### src/rtl/beat_interval_meter.sv
// -----------------------------------------------------------------------------
// beat_interval_meter
//
// Turns raw peak flags into validated heartbeats, blanks a refractory window
// after each accepted beat, measures the inter-beat interval (IBI) in sample
// ticks, keeps a 4-beat running average and flags loss of signal on timeout.
//
// Ports:
//   clk        in   system clock
//   rst        in   asynchronous active-high reset
//   peak       in   peak flag (level or pulse), synchronous to clk
//   clr        in   synchronous soft clear, same effect as rst
//   beat       out  one-cycle pulse per accepted beat
//   ibi        out  last measured interval in ticks (holds)
//   ibi_valid  out  one-cycle pulse, coincident with beat, when ibi updates
//   ibi_avg    out  (sum of last 4 intervals) >> 2
//   avg_valid  out  high once 4 intervals collected since IDLE
//   lost       out  high after a timeout, cleared by the next accepted beat
//   beat_cnt   out  accepted-beat counter, wraps 255 -> 0
//   state_dbg  out  current FSM state (IDLE=0, REFRACT=1, LISTEN=2)
//
// Output protocol: there is no backpressure. beat and ibi_valid are single
// cycle strobes that appear in the cycle after the clock edge that sampled
// the rising edge of peak; ibi, ibi_avg, avg_valid and lost are levels that
// are stable whenever a strobe is high and hold until the next update.
// -----------------------------------------------------------------------------
module beat_interval_meter #(
   parameter int TICK_DIV = 1000,
   parameter int IBI_W    = 12,
   parameter int REFRACT  = 50,
   parameter int TIMEOUT  = 3000
) (
   input  logic             clk,
   input  logic             rst,
   input  logic             peak,
   input  logic             clr,
   output logic             beat,
   output logic [IBI_W-1:0] ibi,
   output logic             ibi_valid,
   output logic [IBI_W-1:0] ibi_avg,
   output logic             avg_valid,
   output logic             lost,
   output logic [7:0]       beat_cnt,
   output logic [1:0]       state_dbg
);

   localparam int DIV_W = (TICK_DIV > 1) ? $clog2(TICK_DIV) : 1;
   localparam int REF_W = $clog2(REFRACT + 1);
   localparam int SUM_W = IBI_W + 2;

   localparam logic [1:0] ST_IDLE    = 2'd0;
   localparam logic [1:0] ST_REFRACT = 2'd1;
   localparam logic [1:0] ST_LISTEN  = 2'd2;

   localparam logic [DIV_W-1:0] DIV_LAST    = DIV_W'(TICK_DIV - 1);
   localparam logic [REF_W-1:0] REF_LAST_M1 = REF_W'(REFRACT - 1);
   localparam logic [IBI_W-1:0] CNT_MAX     = '1;
   localparam logic [IBI_W-1:0] TIMEOUT_C   = IBI_W'(TIMEOUT);

   logic [1:0]            state_q, state_d;
   logic                  peak_q, peak_d;
   logic [DIV_W-1:0]      div_q, div_d;
   logic [IBI_W-1:0]      ibi_cnt_q, ibi_cnt_d;
   logic [REF_W-1:0]      ref_cnt_q, ref_cnt_d;
   logic [3:0][IBI_W-1:0] win_q, win_d;
   logic [2:0]            fill_q, fill_d;
   logic [SUM_W-1:0]      sum_q, sum_d;
   logic                  beat_q, beat_d;
   logic [IBI_W-1:0]      ibi_q, ibi_d;
   logic                  ibi_valid_q, ibi_valid_d;
   logic [IBI_W-1:0]      ibi_avg_q, ibi_avg_d;
   logic                  avg_valid_q, avg_valid_d;
   logic                  lost_q, lost_d;
   logic [7:0]            beat_cnt_q, beat_cnt_d;

   logic                  rise;
   logic                  tick;
   logic [IBI_W-1:0]      cnt_inc;
   logic [SUM_W-1:0]      sum_push;

   always_comb begin
      rise    = peak & ~peak_q;
      tick    = (div_q == DIV_LAST);
      cnt_inc = (ibi_cnt_q == CNT_MAX) ? ibi_cnt_q : ibi_cnt_q + 1'b1;
      // Running window sum: add the entry being pushed, drop the one falling
      // out of the oldest slot. Empty slots hold 0, so this stays exact.
      sum_push = sum_q + {2'b00, ibi_cnt_q} - {2'b00, win_q[3]};

      state_d     = state_q;
      peak_d      = peak;
      div_d       = tick ? '0 : div_q + 1'b1;
      ibi_cnt_d   = ibi_cnt_q;
      ref_cnt_d   = ref_cnt_q;
      win_d       = win_q;
      fill_d      = fill_q;
      sum_d       = sum_q;
      beat_d      = 1'b0;
      ibi_d       = ibi_q;
      ibi_valid_d = 1'b0;
      ibi_avg_d   = ibi_avg_q;
      avg_valid_d = avg_valid_q;
      lost_d      = lost_q;
      beat_cnt_d  = beat_cnt_q;

      case (state_q)
         ST_IDLE: begin
            ibi_cnt_d = '0;
            if (rise) begin
               beat_d     = 1'b1;
               beat_cnt_d = beat_cnt_q + 1'b1;
               lost_d     = 1'b0;
               ref_cnt_d  = '0;
               state_d    = ST_REFRACT;
            end
         end
         ST_REFRACT: begin
            // Peak edges are blanked here; only time advances.
            if (tick) begin
               ibi_cnt_d = cnt_inc;
               ref_cnt_d = ref_cnt_q + 1'b1;
               if (ref_cnt_q == REF_LAST_M1) begin
                  state_d = ST_LISTEN;
               end
            end
         end
         ST_LISTEN: begin
            // A rise takes priority over both the tick and the timeout, so
            // ibi captures the count as it stood before this edge.
            if (rise) begin
               beat_d      = 1'b1;
               ibi_valid_d = 1'b1;
               ibi_d       = ibi_cnt_q;
               win_d       = {win_q[2:0], ibi_cnt_q};
               sum_d       = sum_push;
               ibi_avg_d   = sum_push[SUM_W-1:2];
               fill_d      = (fill_q == 3'd4) ? 3'd4 : fill_q + 1'b1;
               avg_valid_d = (fill_q >= 3'd3);
               ibi_cnt_d   = '0;
               ref_cnt_d   = '0;
               beat_cnt_d  = beat_cnt_q + 1'b1;
               state_d     = ST_REFRACT;
            end else if (ibi_cnt_q >= TIMEOUT_C) begin
               lost_d      = 1'b1;
               win_d       = '0;
               sum_d       = '0;
               fill_d      = '0;
               avg_valid_d = 1'b0;
               ibi_avg_d   = '0;
               ibi_cnt_d   = '0;
               state_d     = ST_IDLE;
            end else if (tick) begin
               ibi_cnt_d = cnt_inc;
            end
         end
         default: begin
            state_d   = ST_IDLE;
            ibi_cnt_d = '0;
         end
      endcase

      // Soft clear overrides everything computed above, including a
      // same-cycle rise.
      if (clr) begin
         state_d     = ST_IDLE;
         peak_d      = 1'b0;
         div_d       = '0;
         ibi_cnt_d   = '0;
         ref_cnt_d   = '0;
         win_d       = '0;
         fill_d      = '0;
         sum_d       = '0;
         beat_d      = 1'b0;
         ibi_d       = '0;
         ibi_valid_d = 1'b0;
         ibi_avg_d   = '0;
         avg_valid_d = 1'b0;
         lost_d      = 1'b0;
         beat_cnt_d  = '0;
      end
   end

   always_ff @(posedge clk or posedge rst) begin
      if (rst) begin
         state_q     <= ST_IDLE;
         peak_q      <= 1'b0;
         div_q       <= '0;
         ibi_cnt_q   <= '0;
         ref_cnt_q   <= '0;
         win_q       <= '0;
         fill_q      <= '0;
         sum_q       <= '0;
         beat_q      <= 1'b0;
         ibi_q       <= '0;
         ibi_valid_q <= 1'b0;
         ibi_avg_q   <= '0;
         avg_valid_q <= 1'b0;
         lost_q      <= 1'b0;
         beat_cnt_q  <= '0;
      end else begin
         state_q     <= state_d;
         peak_q      <= peak_d;
         div_q       <= div_d;
         ibi_cnt_q   <= ibi_cnt_d;
         ref_cnt_q   <= ref_cnt_d;
         win_q       <= win_d;
         fill_q      <= fill_d;
         sum_q       <= sum_d;
         beat_q      <= beat_d;
         ibi_q       <= ibi_d;
         ibi_valid_q <= ibi_valid_d;
         ibi_avg_q   <= ibi_avg_d;
         avg_valid_q <= avg_valid_d;
         lost_q      <= lost_d;
         beat_cnt_q  <= beat_cnt_d;
      end
   end

   assign beat      = beat_q;
   assign ibi       = ibi_q;
   assign ibi_valid = ibi_valid_q;
   assign ibi_avg   = ibi_avg_q;
   assign avg_valid = avg_valid_q;
   assign lost      = lost_q;
   assign beat_cnt  = beat_cnt_q;
   assign state_dbg = state_q;

endmodule

### config.mk
export PLATFORM = asap7
export DESIGN_NAME = beat_interval_meter
export DESIGN_NICKNAME = d
export VERILOG_FILES = /design/src/rtl/beat_interval_meter.sv
export SDC_FILE = /design/constraint.sdc
export NUM_CORES = 1
export LEC_CHECK = 0
export BUFFER_PORTS_ARGS = -buffer_cell BUFx2_ASAP7_75t_R
export CAP_MARGIN = 40
export CORE_MARGIN = 3
export CORE_UTILIZATION = 45
export CORNER = TC
export CTS_BUF_LIST = BUFx16f_ASAP7_75t_R
export DETAILED_ROUTE_END_ITERATION = 6
export PLACE_DENSITY = 0.71
export SYNTH_ARGS = -nofsm -noshare
export SYNTH_HDL_FRONTEND = slang
export SYNTH_SLANG_ARGS = --single-unit
### constraint.sdc
# times in ps, capacitances in fF
create_clock -name clk -period 880 [get_ports clk]
set_clock_uncertainty 20 [all_clocks]
set_input_delay 44 -clock clk [delete_from_list [all_inputs] [get_ports clk]]
set_output_delay 44 -clock clk [all_outputs]
set_load 2 [all_outputs]
==> results of run 1 <==
## per-layer routing
layer,vias up,track usage
M1,2105,-
M2,3444,0.1154
M3,324,0.09820
M4,38,0.02873
M5,0,0.01189
M6,0,0
M7,-,0
## cells by family (layout without fill, tap and decap cells)
kind of cell,count (synthesis),in the layout,share of synthesized area
adders and majority gates,21,21,0.03882
buffers and inverters,113,151,0.06842
other,1,120,0.0004773
DFF,120,120,0.4964
and+or+nand+nor,137,137,0.1360
AOI/OAI and AO/OA,145,145,0.2003
xor gates and xnor gates,34,34,0.05951
## cell usage in the layout (no fill, tap or decap), types with 2 or more instances in the layout
| master | synthesis | layout |
|---|---|---|
| OAI21x1 | 16 | 16 |
| FAx1 | 11 | 11 |
| DFFASRHQNx1 | 120 | 120 |
| XOR2x2 | 19 | 19 |
| INVx5 | 0 | 2 |
| AND4x1 | 5 | 5 |
| TIEHIx1 | 1 | 120 |
| AO221x1 | 2 | 2 |
| XNOR2x2 | 15 | 15 |
| MAJx2 | 10 | 10 |
| INVx3 | 0 | 3 |
| OR3x1 | 24 | 24 |
| OAI22x1 | 59 | 59 |
| BUFx3 | 4 | 2 |
| AO32x1 | 13 | 13 |
| INVx4 | 0 | 2 |
| AOI21x1 | 7 | 7 |
| BUFx16f | 0 | 17 |
| AOI211x1 | 2 | 2 |
| OR5x1 | 4 | 4 |
| AO21x1 | 25 | 25 |
| INVx1 | 70 | 71 |
| OR2x2 | 12 | 12 |
| OR4x1 | 10 | 10 |
| AND3x1 | 22 | 22 |
| NAND2x1 | 19 | 19 |
| INVx2 | 1 | 7 |
| BUFx2 | 37 | 44 |
| NOR2x1 | 10 | 10 |
| OA21x2 | 10 | 10 |
| AND2x2 | 29 | 29 |
| OA211x2 | 6 | 6 |
## worst max-delay path, delay by kind of cell (launching register included)
kind            cells  cell delay, ps
flops               1              99
compound gates      2              35
xor+xnor            1              59
simple gates        4             113
fa+ha+maj           1             150
## synth_stat cells (11+ instances only)
| master | number | area, sq um |
|---|---|---|
| DFFASRHQNx1 | 120 | 45.49 |
| INVx1 | 70 | 3.062 |
| OAI22x1 | 59 | 8.602 |
| BUFx2 | 37 | 2.697 |
| AND2x2 | 29 | 2.537 |
| AO21x1 | 25 | 2.187 |
| OR3x1 | 24 | 2.100 |
| AND3x1 | 22 | 1.925 |
| NAND2x1 | 19 | 1.662 |
| XOR2x2 | 19 | 3.047 |
| OAI21x1 | 16 | 1.866 |
| XNOR2x2 | 15 | 2.406 |
| AO32x1 | 13 | 1.516 |
| OR2x2 | 12 | 1.050 |
| FAx1 | 11 | 2.245 |
## path summary, 6_finish.rpt
check	start	endpoint	slack (ps)
min	rst	beat_cnt[3]	-0.9
min in group clk	peak	peak_q	2
min reg2reg	win_q[12]	win_q[24]	35
max reg2reg	ibi_cnt_q[10]	sum_q[13]	381
max	ibi_cnt_q[10]	sum_q[13]	381
max in group asynchronous	rst	win_q[29]	699
## power breakdown
group	total, uW	switching [uW]	internal [uW]
combinational	23.6	17.7	5.86
clock	217	79.3	137
sequential	92.7	1.74	91.0
total	333	98.8	234
## final cells by class
type                    count  share of cell area
tie cells                 120             0.04897
repair buffers             48             0.03700
inverters                  71             0.02938
flip-flops and latches    120              0.4244
clock buffers              17             0.05087
clock inverters            15             0.01007
multi-input cells         337              0.3716
well taps                 102             0.02775
## state kept, by name, summed over array words and instances, names as in the netlist, 3 cells and up
signal     cells
div_q         10
sum_q         14
fill_q         3
ibi           12
win_q         48
ref_cnt_q      6
beat_cnt       8
ibi_cnt_q     12
## per-stage QoR
stage | area, sq um | util | total power, uW
after detailed placement | 100.4 | 0.5136 | 117.7
after floorplan | 96.84 | - | 114.6
final | 107.2 | 0.5481 | 333.1
after global placement | 100.0 | 0.5114 | 116.7
after CTS | 107.2 | 0.5481 | 334.9
after global routing | 107.2 | 0.5481 | 342.7
==> impl_metrics.toml, run 1 <==
[floorplan]
top_level_ports = 42
core-area_sq_um = 195.6
die_h_microns = 20.27
dieArea_sq_um = 410.9
dieWidth_microns = 20.27
initial_utilization = 0.4686
rows = 51

[synth]
synth_cells = 571
synth.avg_cell_area_sq_um = 0.1605
ys_seq_area_frac = 0.4964
syn_area_sq_um = 91.64
synthArstFlopShare = 1.000
ys_ff_latch = 120
ys_warn_count = 1
ys.flop_type = "DFFASRHQNx1"
synth_cell_types = 36

[pwr]
p_per_area_mw_per_mm2 = 3107
power_leakage_uw = 0.08049
peakVddDrop_mv = 2.268

[routing]
wl_m4_microns = 207
drc = 0
vias_per_cell = 7.122
wl_m3_microns = 851
first_pass_iters = 3
route.layer.m2.wl_microns = 641
routed.top_layer = "M5"
postRouteWirelength_microns = 1728
ant_nets = 0
post_drt_wl_per_cell_microns = 2.082
first_iter_violations = 177
via_count = 5911

[global_routing]
grtUsageTotal = 0.05191
grt_first_pass_wirelength_microns = 2802
grt_start_max_net_pins = 61
grt_pass1_vias = 5433
grt_overflow = 0

[critical_path]
r2r_cells = 8
crit_type = "register to register"
critical_path.max_stage_delay_ps = 150
crit_path_top_delay_cell = "FAx1"
crit_fanout = 8
arrival_ps = 516
worstSetupEndpointType = "register"
worstSetupStartpointType = "register"
crit_path_cell_trace = "FAx1 > XOR2x2 > AND4x1 > NAND3x1 > AOI21x1 > OR4x1 > AND4x1 > AO221x1"
path_common_cell = "AND4x1"
cp.required_ps = 897

[outcome]
violations = "negative hold slack"
status = "finished with violations"

[clock_tree]
post_cts_resized = 0
cts_tree = "done"
clk_latency_ps = 61
cts_setup_buffers = 0
htreeDepth = 4
cts_buffers = 17
cts_root_buffer = "BUFx16f"
clockBufferDepth = 2
cts_hold_buf = 3
clkSlewWorstSetupHoldPaths_ps = 12
clock-sinks = 120

[place]
gp_congestion = 0.5807
dp_hpwl_microns = 1264
dpl.cell_count = 795
pre_cts_ws_ps = 387.6
portBuffers = 41

[layout]
layout-drive-gt1-share = 0.2555
nNetsFinal = 730
diodes = 0
nFillCells = 922
syn_to_final_growth_pct = 16.98
ff_latch_area_sq_um = 45.49
multi_input_area_sq_um = 39.83
instances_no_fill = 830

[timing]
period_share = 0.5675
final_hold_viol_count = 1
setup_ws_ps = 380.6
fmax_mhz = 2002
relSlewSlack = 0.2898
min_period_ps = 499.4
hold_slack_ps = -0.9315
drv_slew = 0
worst_pin_slew_ps = 227.3
grt_setup_unrepaired = "false"
finalSetupTns_ps = 0
finalSetupViolCount = 0

[flow_run]
cap_viol_max_count = 0

[hold_path]
hold_class = "input pin to async pin"
Note: power is estimated with default switching activity, not from simulation.
==> run 2, diff against run 1 <==
==> constraint.sdc (replaced) <==
# times in ps, capacitances in fF
create_clock -name clk -period 510 [get_ports clk]
set_clock_uncertainty 20 [all_clocks]
set_input_delay 25.5 -clock clk [delete_from_list [all_inputs] [get_ports clk]]
set_output_delay 25.5 -clock clk [all_outputs]
set_load 2 [all_outputs]
==> impl_metrics.toml, run 2 (synthesis results as in run 1) <==
[routing]
first_pass_iters = 4
wl_m3_microns = 849
ant_nets = 0
via_count = 5930
vias_per_cell = 7.026
route.layer.m2.wl_microns = 663
first_iter_violations = 177
drc = 0
postRouteWirelength_microns = 1735
wl_m4_microns = 198
post_drt_wl_per_cell_microns = 2.056

[critical_path]
crit_path_cell_trace = "FAx1 > NAND2x1 > AND2x2 > AO221x1 > AOI21x1 > OA31x2 > XOR2x2 > AO32x1"
crit_type = "register to register"
worstSetupStartpointType = "register"
reg2reg_slack_ps = 34
r2r_cells = 8
reg2reg_from = "ibi_cnt_q[2]"
worst-path-buf-inv = 0
critical_path.max_stage_delay_ps = 127
crit_fanout = 6
r2r_end = "sum_q[8]"
cp.required_ps = 526
cp_top_family = "adder cells"
crit_path_top_delay_cell = "FAx1"
worstSetupEndpointType = "register"
arrival_ps = 492

[outcome]
status = "finished with violations"
violations = "negative hold slack"

[global_routing]
grt_overflow = 0
grtUsageTotal = 0.05247
grt_first_pass_wirelength_microns = 2843
grt_start_max_net_pins = 44
grt_pass1_vias = 5489

[timing]
hold_slack_ps = -1.740
finalSetupViolCount = 0
finalSetupTns_ps = 0
grt_setup_unrepaired = "false"
min_period_ps = 475.6
worst_pin_slew_ps = 171.4
drv_slew = 0
period_share = 0.9326
relSlewSlack = 0.4642
fmax_mhz = 2102
final_hold_viol_count = 3

[layout]
instances_no_fill = 844
final_cell_mix = "120 x DFFASRHQNx1, 120 x TIEHIx1, 71 x INVx1"
layout-drive-gt1-share = 0.2695
regMostFlops = "win_q"
top_regs = "win_q: 48 flops, sum_q: 14 flops"
nNetsFinal = 746
largest_register_ff_count = 48
diodes = 0
fin_area_sq_um = 108.4
syn_to_final_growth_pct = 18.27

[floorplan]
rows = 51
dieWidth_microns = 20.27
initial_utilization = 0.4686
die_h_microns = 20.27
dieArea_sq_um = 410.9
core-area_sq_um = 195.6
top_level_ports = 42

[pwr]
power_leakage_uw = 0.08270
peakVddDrop_mv = 2.843
p_per_area_mw_per_mm2 = 5245

[place]
portBuffers = 41
dp_hpwl_microns = 1278
dpl.cell_count = 808
post_dp_cell_area_sq_um = 101.6
gp_congestion = 0.5701

[clock_tree]
clockBufferDepth = 2
cts_tree = "done"
htreeDepth = 4
clock-sinks = 120
cts_root_buffer = "BUFx16f"
clk_latency_ps = 60
clkSlewWorstSetupHoldPaths_ps = 11
cts_buffers = 17

[hold_path]
hold_class = "input pin to async pin"

[flow_run]
cap_viol_max_count = 0
run 2: cell types whose count changed in the layout (fill, tap and decap cells not counted), sizes merged:
cell / delta
BUF: +16
INV: -2
run 2: worst max path at each step:
stage,slack (ps),depth (start not counted),end,startpoint
3_3_place_gp,42,8,sum_q[8],ibi_cnt_q[2]
6_report,34,8,sum_q[8],ibi_cnt_q[2]
5_1_grt,18,8,sum_q[13],ibi_cnt_q[11]
3_5_place_dp,37,8,sum_q[8],ibi_cnt_q[2]
2_1_floorplan,68,8,sum_q[12],ibi_cnt_q[2]
4_1_cts,38,8,sum_q[13],ibi_cnt_q[11]
run 2: timing repair:
| action | in CTS | in global routing |
|---|---|---|
| resized for setup | 0 | 0 |
| hold buffers | 6 | 0 |
| hold endpoints to repair | 33 | 0 |
| setup buffers | 0 | 0 |
run 2: layout make-up:
class | instances | area, sq um
fill | 943 | 87.19
sequential | 120 | 45.49
multi-input combinational | 337 | 39.83
clock buffer | 17 | 5.453
timing repair buffer | 64 | 5.380
tie | 120 | 5.249
inverter | 71 | 3.149
tap | 102 | 2.974
clock inverter | 13 | 0.8456
run 2: worst register-to-register path, stage delays in order (launching register included):
cell and delay, ps:
DFFASRHQNx1 86, FAx1 127, NAND2x1 35, AND2x2 26, AO221x1 39, AOI21x1 23
OA31x2 37, XOR2x2 38, AO32x1 23
run 2: layer usage:
metal  part of all wire  GRT usage  vias to the layer above
M7                    0          0                        -
M6                    0          0                        0
M5                0.014    0.01189                        0
M4                 0.11    0.02637                       37
M3                 0.49     0.1001                      350
M2                 0.38     0.1182                     3408
M1                    -          -                     2135
run 2: power breakdown:
group	switching, uW	total [uW]	internal, uW
sequential	2.94	160	157
combinational	31.1	42.8	11.6
clock	132	366	234
run 2: through the flow:
stage / utilization / total power, uW / worst slack (ps)
final: 0.5542 / 568.4 / 34.37
after global routing: 0.5542 / 583.5 / 17.52
after CTS: 0.5542 / 570.8 / 38.30
after detailed placement: 0.5197 / 204.6 / 36.60
after global placement: 0.5175 / 203.0 / 42.05
after floorplan: - / 197.7 / 68.48
==> run 3, diff against run 2 <==
--- a/config.mk
+++ b/config.mk
@@ -8,11 +8,12 @@
 export BUFFER_PORTS_ARGS = -buffer_cell BUFx2_ASAP7_75t_R
 export CAP_MARGIN = 40
 export CORE_MARGIN = 3
-export CORE_UTILIZATION = 45
+export CORE_UTILIZATION = 40
 export CORNER = TC
 export CTS_BUF_LIST = BUFx16f_ASAP7_75t_R
 export DETAILED_ROUTE_END_ITERATION = 6
-export PLACE_DENSITY = 0.71
+export HOLD_SLACK_MARGIN = 12.0
+export PLACE_DENSITY = 0.65
 export SYNTH_ARGS = -nofsm -noshare
 export SYNTH_HDL_FRONTEND = slang
 export SYNTH_SLANG_ARGS = --single-unit
==> impl_metrics.toml, run 3 (synthesis results as in run 1) <==
[clock_tree]
htreeDepth = 4
cts_tree = "done"
cts_root_buffer = "BUFx16f"
cts_setup_buffers = 0
clockBufferDepth = 2
clock-sinks = 120
clkSlewWorstSetupHoldPaths_ps = 11
post_cts_resized = 0
clk_latency_ps = 60
cts_hold_buf = 11
cts_buffers = 17

[pwr]
peakVddDrop_mv = 3.294
p_per_area_mw_per_mm2 = 5159
power_leakage_uw = 0.08261
fin_total_pwr_uw = 560.1

[layout]
regMostFlops = "win_q"
top_regs = "win_q: 48 flops, sum_q: 14 flops"
diodes = 0
nNetsFinal = 750
final_cell_mix = "120 x DFFASRHQNx1, 120 x TIEHIx1, 71 x INVx1"
syn_to_final_growth_pct = 18.47
layout-drive-gt1-share = 0.2705
largest_register_ff_count = 48

[critical_path]
worstSetupStartpointType = "register"
reg2reg_slack_ps = 32
reg2reg_from = "ibi_cnt_q[11]"
crit_fanout = 6
crit_type = "register to register"
critPathLaunch = "ibi_cnt_q[11]"
arrival_ps = 495
r2r_cells = 8
r2r_end = "sum_q[13]"
worstSetupEndpointType = "register"
cp.required_ps = 526

[timing]
grt_setup_unrepaired = "false"
final_hold_viol_count = 0
min_period_ps = 478.5
period_share = 0.9382
worst_pin_slew_ps = 154.1
drv_slew = 0
fmax_mhz = 2090
finalSetupViolCount = 0
setup_ws_ps = 31.52
finalSetupTns_ps = 0
relSlewSlack = 0.5185

[hold_path]
hold_class = "input pin to register"
hold_depth = 4
min_from = "peak"
holdPathEnd = "beat"

[routing]
wl_m4_microns = 174
ant_nets = 0
vias_per_cell = 6.920
drc = 0
first_iter_violations = 204
postRouteWirelength_microns = 1766
first_pass_iters = 6
post_drt_wl_per_cell_microns = 2.070
wl_m3_microns = 854
route.layer.m2.wl_microns = 709
via_count = 5903

[floorplan]
core-area_sq_um = 223.7
dieArea_sq_um = 446.7
top_level_ports = 42
initial_utilization = 0.4096
die_h_microns = 21.14
rows = 55
dieWidth_microns = 21.14

[outcome]
status = "completed"

[place]
pre_cts_ws_ps = 33.81
dp_hpwl_microns = 1274
portBuffers = 41
gp_congestion = 0.5569

[global_routing]
busiest_layer = "M2"
grt_util_m3 = 0.09066
grt_pass1_vias = 5477
grt_start_max_net_pins = 54
grt_overflow = 0
use_m2 = 0.1115
grt.m4_usage = 0.02187
grt_first_pass_wirelength_microns = 2843
grtUsageTotal = 0.04803

[flow_run]
cap_viol_max_count = 0
## run 3: cell count changes in the layout (fill, tap and decap cells not counted), sizes merged
cell / delta
INV: -3
BUF: +4
## run 3: metrics by stage
step / utilization / hold slack, ps / instances / cell area, sq um
2_1_floorplan: - / 12.29 / 690 / 96.84
3_3_place_gp: 0.4532 / 30.56 / 814 / 101.4
3_5_place_dp: 0.4547 / 31.29 / 815 / 101.7
4_1_cts: 0.4852 / 13.47 / 853 / 108.6
5_1_grt: 0.4852 / 15.65 / 853 / 108.6
6_report: 0.4852 / 14.26 / 853 / 108.6
## run 3: per-layer routing
layer	part of all wire	vias up
M1	-	2141
M2	0.40	3440
M3	0.48	288
M4	0.099	34
M5	0.016	0
M6	0	0
M7	0	-
## run 3: worst max-delay path, cell delays in order (launching register included)
cell and delay, ps:
DFFASRHQNx1 86, FAx1 138, XOR2x2 59, AND4x1 44, NAND3x1 18, AOI21x1 15, OR4x1 24, AND4x1 31
AO221x1 20
## run 3: final cells by class
type,instances,area [sq um]
multi-input combinational,337,39.83
fill,1075,115.2
tie,120,5.249
timing repair buffer,68,5.599
inverter,71,3.149
sequential,120,45.49
clock buffer,17,5.453
clock inverter,10,0.5832
tap,110,3.208
## run 3: worst max path at each step
stage                     depth (start not counted)   endpoint
after CTS                                         8  sum_q[13]
after global placement                            8   sum_q[8]
after floorplan                                   8  sum_q[12]
final                                             8  sum_q[13]
after detailed placement                          8   sum_q[8]
after global routing                              8  sum_q[13]
## run 3: report_power, final
part	internal [uW]	switching, uW	total [uW]
Sequential	157	2.90	160
Clock	231	126	357
Combinational	11.7	31.3	43.1
